## src/rtl/hazard_ctrl_pkg.sv

```systemverilog
// Shared core definitions: hazard FSM states, the hard-wired zero register
// and the load-use hazard detect function.
package core_pkg;

   typedef enum logic [1:0] {
      RUN      = 2'd0,
      LU_STALL = 2'd1,
      MEM_WAIT = 2'd2
   } hz_state_e;

   localparam logic [4:0] REG_ZERO = 5'd0;

   // A load targeting x0 never forwards anything, so it cannot create a hazard.
   function automatic logic is_load_use(input logic       mem_read,
                                        input logic [4:0] rd,
                                        input logic [4:0] rs1,
                                        input logic [4:0] rs2);
      return mem_read & (rd != REG_ZERO) & ((rd == rs1) | (rd == rs2));
   endfunction

endpackage

```

## src/rtl/hazard_ctrl_if.sv

```systemverilog
// Pipeline-facing signal bundle of the hazard scheduler; master drives the
// stage information, slave (the scheduler) returns stall/flush controls.
interface hazard_ctrl_if #(
   parameter int CNT_W = 16
) ();
   logic [4:0]       id_rs1;
   logic [4:0]       id_rs2;
   logic [4:0]       ex_rd;
   logic             ex_mem_read;
   logic             ex_br_taken;
   logic             mem_req;
   logic             mem_ack;
   logic             ctrl_stall;
   logic             pc_hold;
   logic             if_id_hold;
   logic             if_id_flush;
   logic             id_ex_hold;
   logic             ex_mem_hold;
   logic [CNT_W-1:0] stall_cnt;
   logic [CNT_W-1:0] flush_cnt;
   logic             mem_timeout;

   modport master (
      output id_rs1, id_rs2, ex_rd, ex_mem_read, ex_br_taken, mem_req, mem_ack,
      input  ctrl_stall, pc_hold, if_id_hold, if_id_flush, id_ex_hold, ex_mem_hold,
      input  stall_cnt, flush_cnt, mem_timeout
   );

   modport slave (
      input  id_rs1, id_rs2, ex_rd, ex_mem_read, ex_br_taken, mem_req, mem_ack,
      output ctrl_stall, pc_hold, if_id_hold, if_id_flush, id_ex_hold, ex_mem_hold,
      output stall_cnt, flush_cnt, mem_timeout
   );
endinterface

```

## src/rtl/hazard_ctrl_sat_cnt.sv

```systemverilog
// Saturating up-counter with synchronous clear; sticks at all-ones.
module sat_cnt #(
   parameter int W = 16
) (
   input  logic         clk,
   input  logic         rst,
   input  logic         inc_i,
   input  logic         clr_i,
   output logic [W-1:0] cnt_o
);
   logic [W-1:0] cnt_q;
   logic [W-1:0] cnt_d;

   // Next count: clear wins, otherwise increment until saturated.
   always_comb begin
      cnt_d = cnt_q;
      if (clr_i) begin
         cnt_d = {W{1'b0}};
      end else if (inc_i && (cnt_q != {W{1'b1}})) begin
         cnt_d = cnt_q + {{(W-1){1'b0}}, 1'b1};
      end else begin
         cnt_d = cnt_q;
      end
   end

   // Count register.
   always_ff @(posedge clk or negedge rst) begin
      if (!rst) begin
         cnt_q <= {W{1'b0}};
      end else begin
         cnt_q <= cnt_d;
      end
   end

   assign cnt_o = cnt_q;
endmodule

```

## src/rtl/hazard_ctrl.sv

```systemverilog
// Hazard/stall scheduler: same-cycle stall, hold and flush controls for the
// 5-stage pipeline, with perf counters and a sticky memory-timeout flag.
module hazard_ctrl
   import core_pkg::*;
#(
   parameter int LU_BUBBLES = 1,
   parameter int MEM_TMO    = 255,
   parameter int CNT_W      = 16
) (
   input logic           clk,
   input logic           rst,
   hazard_ctrl_if.slave  bus
);
   hz_state_e        state_q, state_d;
   logic [1:0]       lu_cnt_q, lu_cnt_d;
   logic [CNT_W-1:0] tmo_cnt_q, tmo_cnt_d;
   logic             mem_timeout_q, mem_timeout_d;

   logic hazard_s;
   logic memwait_s;
   logic ctrl_stall_s, pc_hold_s, if_id_hold_s, if_id_flush_s, id_ex_hold_s, ex_mem_hold_s;

   assign hazard_s  = is_load_use(bus.ex_mem_read, bus.ex_rd, bus.id_rs1, bus.id_rs2);
   assign memwait_s = bus.mem_req & ~bus.mem_ack;

   // Next-state and Mealy controls; memory wait outranks branch, branch outranks load-use.
   always_comb begin
      state_d       = state_q;
      lu_cnt_d      = lu_cnt_q;
      ctrl_stall_s  = 1'b0;
      pc_hold_s     = 1'b0;
      if_id_hold_s  = 1'b0;
      if_id_flush_s = 1'b0;
      id_ex_hold_s  = 1'b0;
      ex_mem_hold_s = 1'b0;
      if (memwait_s) begin
         pc_hold_s     = 1'b1;
         if_id_hold_s  = 1'b1;
         id_ex_hold_s  = 1'b1;
         ex_mem_hold_s = 1'b1;
         if (state_q == RUN) begin
            state_d = MEM_WAIT;
         end else begin
            state_d = state_q;
         end
      end else begin
         case (state_q)
            MEM_WAIT: begin
               // Release cycle: every hold drops so the frozen stages advance together.
               state_d = RUN;
               if (bus.ex_br_taken) begin
                  if_id_flush_s = 1'b1;
                  ctrl_stall_s  = 1'b1;
               end else begin
                  if_id_flush_s = 1'b0;
               end
            end
            LU_STALL: begin
               if (bus.ex_br_taken) begin
                  if_id_flush_s = 1'b1;
                  ctrl_stall_s  = 1'b1;
                  state_d       = RUN;
                  lu_cnt_d      = 2'd0;
               end else begin
                  pc_hold_s    = 1'b1;
                  if_id_hold_s = 1'b1;
                  ctrl_stall_s = 1'b1;
                  lu_cnt_d     = lu_cnt_q - 2'd1;
                  if (lu_cnt_q == 2'd1) begin
                     state_d = RUN;
                  end else begin
                     state_d = LU_STALL;
                  end
               end
            end
            default: begin
               if (bus.ex_br_taken) begin
                  if_id_flush_s = 1'b1;
                  ctrl_stall_s  = 1'b1;
               end else if (hazard_s) begin
                  pc_hold_s    = 1'b1;
                  if_id_hold_s = 1'b1;
                  ctrl_stall_s = 1'b1;
                  if (LU_BUBBLES > 1) begin
                     state_d  = LU_STALL;
                     lu_cnt_d = 2'(LU_BUBBLES - 1);
                  end else begin
                     state_d = RUN;
                  end
               end else begin
                  state_d = RUN;
               end
            end
         endcase
      end
   end

   // Timeout tracking: counts consecutive wait cycles, flag is sticky until reset.
   always_comb begin
      tmo_cnt_d     = {CNT_W{1'b0}};
      mem_timeout_d = mem_timeout_q;
      if (memwait_s) begin
         if (tmo_cnt_q != {CNT_W{1'b1}}) begin
            tmo_cnt_d = tmo_cnt_q + {{(CNT_W-1){1'b0}}, 1'b1};
         end else begin
            tmo_cnt_d = tmo_cnt_q;
         end
         if (tmo_cnt_d == CNT_W'(MEM_TMO)) begin
            mem_timeout_d = 1'b1;
         end else begin
            mem_timeout_d = mem_timeout_q;
         end
      end else begin
         tmo_cnt_d = {CNT_W{1'b0}};
      end
   end

   // State, bubble and timeout registers.
   always_ff @(posedge clk or negedge rst) begin
      if (!rst) begin
         state_q       <= RUN;
         lu_cnt_q      <= 2'd0;
         tmo_cnt_q     <= {CNT_W{1'b0}};
         mem_timeout_q <= 1'b0;
      end else begin
         state_q       <= state_d;
         lu_cnt_q      <= lu_cnt_d;
         tmo_cnt_q     <= tmo_cnt_d;
         mem_timeout_q <= mem_timeout_d;
      end
   end

   assign bus.ctrl_stall  = rst & ctrl_stall_s;
   assign bus.pc_hold     = rst & pc_hold_s;
   assign bus.if_id_hold  = rst & if_id_hold_s;
   assign bus.if_id_flush = rst & if_id_flush_s;
   assign bus.id_ex_hold  = rst & id_ex_hold_s;
   assign bus.ex_mem_hold = rst & ex_mem_hold_s;
   assign bus.mem_timeout = mem_timeout_q;

   sat_cnt #(.W(CNT_W)) u_stall_cnt (
      .clk   (clk),
      .rst   (rst),
      .inc_i (bus.pc_hold),
      .clr_i (1'b0),
      .cnt_o (bus.stall_cnt)
   );

   sat_cnt #(.W(CNT_W)) u_flush_cnt (
      .clk   (clk),
      .rst   (rst),
      .inc_i (bus.if_id_flush),
      .clr_i (1'b0),
      .cnt_o (bus.flush_cnt)
   );
endmodule

```

## src/flat_wrapper.sv

```systemverilog
// flat-port wrapper written by rule: the top's interface ports become plain ports
module hazard_ctrl_flat import core_pkg::*;
#(
   parameter int LU_BUBBLES = 1,
   parameter int MEM_TMO    = 255,
   parameter int CNT_W      = 16
)
  (clk, rst, bus_id_rs1, bus_id_rs2, bus_ex_rd, bus_ex_mem_read, bus_ex_br_taken, bus_mem_req, bus_mem_ack, bus_ctrl_stall, bus_pc_hold, bus_if_id_hold, bus_if_id_flush, bus_id_ex_hold, bus_ex_mem_hold, bus_stall_cnt, bus_flush_cnt, bus_mem_timeout);
  hazard_ctrl_if #(.CNT_W(CNT_W)) bus_i ();
  input logic clk;
  input logic rst;
  input wire logic [$bits(bus_i.id_rs1)-1:0] bus_id_rs1;
  input wire logic [$bits(bus_i.id_rs2)-1:0] bus_id_rs2;
  input wire logic [$bits(bus_i.ex_rd)-1:0] bus_ex_rd;
  input wire logic [$bits(bus_i.ex_mem_read)-1:0] bus_ex_mem_read;
  input wire logic [$bits(bus_i.ex_br_taken)-1:0] bus_ex_br_taken;
  input wire logic [$bits(bus_i.mem_req)-1:0] bus_mem_req;
  input wire logic [$bits(bus_i.mem_ack)-1:0] bus_mem_ack;
  output wire logic [$bits(bus_i.ctrl_stall)-1:0] bus_ctrl_stall;
  output wire logic [$bits(bus_i.pc_hold)-1:0] bus_pc_hold;
  output wire logic [$bits(bus_i.if_id_hold)-1:0] bus_if_id_hold;
  output wire logic [$bits(bus_i.if_id_flush)-1:0] bus_if_id_flush;
  output wire logic [$bits(bus_i.id_ex_hold)-1:0] bus_id_ex_hold;
  output wire logic [$bits(bus_i.ex_mem_hold)-1:0] bus_ex_mem_hold;
  output wire logic [$bits(bus_i.stall_cnt)-1:0] bus_stall_cnt;
  output wire logic [$bits(bus_i.flush_cnt)-1:0] bus_flush_cnt;
  output wire logic [$bits(bus_i.mem_timeout)-1:0] bus_mem_timeout;
  assign bus_i.id_rs1 = bus_id_rs1;
  assign bus_i.id_rs2 = bus_id_rs2;
  assign bus_i.ex_rd = bus_ex_rd;
  assign bus_i.ex_mem_read = bus_ex_mem_read;
  assign bus_i.ex_br_taken = bus_ex_br_taken;
  assign bus_i.mem_req = bus_mem_req;
  assign bus_i.mem_ack = bus_mem_ack;
  assign bus_ctrl_stall = bus_i.ctrl_stall;
  assign bus_pc_hold = bus_i.pc_hold;
  assign bus_if_id_hold = bus_i.if_id_hold;
  assign bus_if_id_flush = bus_i.if_id_flush;
  assign bus_id_ex_hold = bus_i.id_ex_hold;
  assign bus_ex_mem_hold = bus_i.ex_mem_hold;
  assign bus_stall_cnt = bus_i.stall_cnt;
  assign bus_flush_cnt = bus_i.flush_cnt;
  assign bus_mem_timeout = bus_i.mem_timeout;
  hazard_ctrl #(.LU_BUBBLES(LU_BUBBLES), .MEM_TMO(MEM_TMO), .CNT_W(CNT_W)) u_core (.clk(clk), .rst(rst), .bus(bus_i));
endmodule
```

## config.mk

```make
export PLATFORM = asap7
export DESIGN_NAME = hazard_ctrl_flat
export DESIGN_NICKNAME = d
export VERILOG_FILES = /design/src/rtl/hazard_ctrl_pkg.sv /design/src/rtl/hazard_ctrl_if.sv /design/src/rtl/hazard_ctrl_sat_cnt.sv /design/src/rtl/hazard_ctrl.sv /design/src/flat_wrapper.sv
export SDC_FILE = /design/constraint.sdc
export NUM_CORES = 1
export LEC_CHECK = 0
export CAP_MARGIN = 30
export CORE_UTILIZATION = 40
export CORNER = TC
export DETAILED_ROUTE_END_ITERATION = 10
export DONT_BUFFER_PORTS = 1
export PLACE_DENSITY = 0.63
export SLEW_MARGIN = 20
export SYNTH_ARGS = -nofsm -noshare
export SYNTH_HDL_FRONTEND = slang
export SYNTH_SLANG_ARGS = --single-unit
```

## constraint.sdc

```tcl
# times in ps, capacitances in fF
create_clock -name clk -period 900 [get_ports clk]
set_input_delay 180 -clock clk [delete_from_list [all_inputs] [get_ports clk]]
set_output_delay 180 -clock clk [all_outputs]
set_load 0.5 [all_outputs]
```

==> results by group <==
Floorplanning
  • Core Rows: 38
  • Die area: 154 µm²
  • I/O pins: 60
  • Die W: between 10 and 15 µm
  • Core Area: between 100 and 150 µm²
  • Starting Density: between 40% and 50%
  • Die H: around 12 µm

Cells and area
  • Register area: between 20 and 25 µm²
  • Fraction of layout cells with a size suffix above 1: 23.5%
  • Layout filler cell count: approximately 570
  • Area grow syn2layout: 10.8%
  • Antenna cell count: 0
  • Final #Nets: 365
  • Area of the multi-input gates: slightly above 20 µm²
  • Final Cell Area: 47.9 µm²

Clock network
  • Cts hold-fix bufs: 0
  • CTS resizes: 0
  • CTS tree: built
  • H-tree levels: 2
  • Setup Fix Bufs, Post-CTS: 0
  • CTS buffer count: 5
  • Worst skew pair latency: about 60 ps
  • Clock Tree Buf Depth: 2
  • Root buffer cell: BUFx2
  • Clock-pin slew on the worst setup and hold paths: between 40 and 50 ps
  • Total clock sinks: between 50 and 60

Synth
  • Netlist cell types: 25
  • Flops & latches, synth: 53
  • Yosys warning count: 1
  • Post-synthesis simple-gate area fraction: a little under a quarter
  • Largest family of logic cells by synthesized area: simple AND/OR/NAND/NOR gates
  • Post-synthesis compound-gate area fraction: 11.4%
  • Post-synthesis adder-cell area fraction: 0%
  • Seq/Total Area, Yosys: a little under half
  • Mapped Avg Cell Area: between 0.1 and 0.15 µm²
  • Mapped Cells: roughly 290
  • Area share of xor/xnor cells in the synthesized design: between 10% and 20%
  • Mapped Area: 43.2 µm²

Global route
  • First-pass GRT wire length: between 1 and 1.5 mm
  • Global-route usage over all layers: 5.79%
  • Vias in the first global route: ~2500
  • Pin count of the biggest net entering global routing: a little under 60
  • GRT Residual Overflow: 0

Power
  • Switch share: between 30% and 40%
  • Reg power frac: approximately 53%
  • Power Internal: roughly 86 µW
  • LEAKAGE: approximately 0.032 µW
  • PD cells: 2710 nW/µm²
  • VDD IR max: 1000 µV
  • Clock power frac: between 20% and 30%
  • Comb pwr share: around a fifth
  • NetSw: between 40 and 50 µW

Min path
  • Min-Delay Path Class: flip-flop to flip-flop

Placement
  • Dpl hpwl: about 540 µm
  • Port bufs: 0
  • Post-place instance area: roughly 47 µm²
  • Routability congestion estimate: between 0.5 and 0.6

Setup path
  • Worst setup path category: input port to primary output
  • Required time of the critical path: between 700 and 800 ps
  • Worst endpoint data arrival time: about 320 ps
  • Crit start category: input port
  • Worst Setup End Kind: primary output
  • Crit-path max FO: 2

Detailed routing
  • Vias per inst: 6.32
  • # DRC: 0
  • Wire per inst: 1.71 µm
  • First drt pass iteration count: 2
  • Total Wirelength: approximately 720 µm
  • Final ANT Viol Nets: 0
  • Via Count: 2662
  • Initial drt markers: 33

Timing
  • Final Hold Slack: about 57 ps
  • Max Fclk: about 2.0 GHz
  • Least-Margin Pin Slew: roughly 94 ps
  • Final setup violation count: 0
  • Clock skew: 6.62 ps
  • Final slew viol count: 0
  • Final min period: about 500 ps
  • Max_slew headroom: 70.5%
  • Crit share post-route: between 50% and 60%
  • RSZ-0062 raised after global routing: false
  • Final number of hold-violating endpoints: 0
  • Total Neg Setup Slack: 0 ps

Flow run
  • Max Cap Viol: 0

Run status
  • Status: completed
-- metrics by stage --
step	setup slack, ps	utilization (%)	instances	total power (µW)
global route	395	45.0	421	136
global placement	401	44.4	413	98.1
finish	400	45.0	421	130
floorplan	390	-	343	95.3
detailed placement	400	44.4	413	98.4
CTS	400	45.0	421	131
-- placed cells by master (no fill, tap or decap), types with 4 or more instances in the layout --
cell type and count:
NAND2x1 9, AND4x1 5, BUFx2 5, OA21x2 11, OAI21x1 18, AND3x1 7, AO21x1 10, OR3x1 23
OA211x2 4, DFFASRHQNx1 53, TIEHIx1 53, XNOR2x1 6, OR2x2 12, AND2x2 15, OR4x1 13, XNOR2x2 16
XOR2x2 14, NOR2x1 10, INVx1 45, OR5x1 9
-- synthesized netlist by cell type, drive strengths merged --
cell type / count / share of area (%)
AND2: 15 / 3.0
AND3: 7 / 1.4
AND4: 5 / 1.2
AO21: 10 / 2.0
AOI211: 2 / 0.81
BUF: 6 / 1.2
DFFASRHQN: 53 / 46
INV: 45 / 4.6
NAND2: 9 / 1.8
NOR2: 10 / 2.0
NOR3: 1 / 0.37
OA21: 11 / 2.6
OA211: 4 / 1.1
OAI21: 18 / 4.9
OR2: 12 / 2.4
OR3: 23 / 4.7
OR4: 14 / 3.3
OR5: 9 / 2.4
TIEHI: 1 / 0.10
XNOR2: 22 / 8.4
XOR2: 14 / 5.2
-- registers in the layout (all words and copies together) (netlist names) --
register,count
u_core.tmo_cnt_q,16
u_core.u_flush_cnt.cnt_o,16
u_core.u_stall_cnt.cnt_o,16
u_core.lu_cnt_q,2
u_core.state_q,2
u_core.bus.mem_timeout,1
-- power groups by stage --
stage	Clock [µW]	Sequential, µW	Combinational (µW)
after floorplan	0	69.7	25.6
after detailed placement	0	70.8	27.6
after global routing	36.8	69.6	29.1
after CTS	35.0	68.9	27.7
final	33.9	68.9	27.2
after global placement	0	70.7	27.3
-- final timing paths --
path / from / end / slack (ps) / depth (start not counted)
max in group asynchronous: rst / u_core.tmo_cnt_q[11] / 788 / 0
min in group asynchronous: rst / u_core.u_stall_cnt.cnt_o[0] / 88 / 0
worst min register to register: u_core.u_flush_cnt.cnt_o[15] / u_core.u_flush_cnt.cnt_o[15] / 57 / 1
worst max-delay path: bus_id_rs1[4] / bus_ctrl_stall / 400 / 5
worst max register to register: u_core.tmo_cnt_q[0] / u_core.tmo_cnt_q[6] / 544 / 6
worst min-delay path: u_core.u_flush_cnt.cnt_o[15] / u_core.u_flush_cnt.cnt_o[15] / 57 / 1
-- cell families after synthesis --
group	Yosys count
simple gates	105
flops	53
buf+inv	51
compound gates	45
xor+xnor	36
other cells	1
-- critical path, stage by stage --
cell and delay (ps):
XOR2x2 24, OR5x1 52, NAND2x1 16, AO21x1 21, OA211x2 26
-- routing by layer --
layer / routed length [µm] / vias to the layer above / global-route usage [%]
M2: 261 / 1497 / 11.7
M5: 35 / 0 / 1.71
M1: - / 1011 / -
M7: 0 / - / 0
M6: 0 / 0 / 0
M3: 354 / 110 / 11.8
M4: 67 / 44 / 3.26
-- layout make-up --
| type | count | share of cell area, % |
|---|---|---|
| Multi-Input combinational cell | 186 | 43.0 |
| Inverter | 45 | 4.11 |
| Sequential cell | 53 | 41.9 |
| Tie cell | 53 | 4.84 |
| Clock buffer | 6 | 1.19 |
| Tap cell | 76 | 4.63 |
| Clock inverter | 2 | 0.304 |
Note: power is estimated with default switching activity, not from simulation.
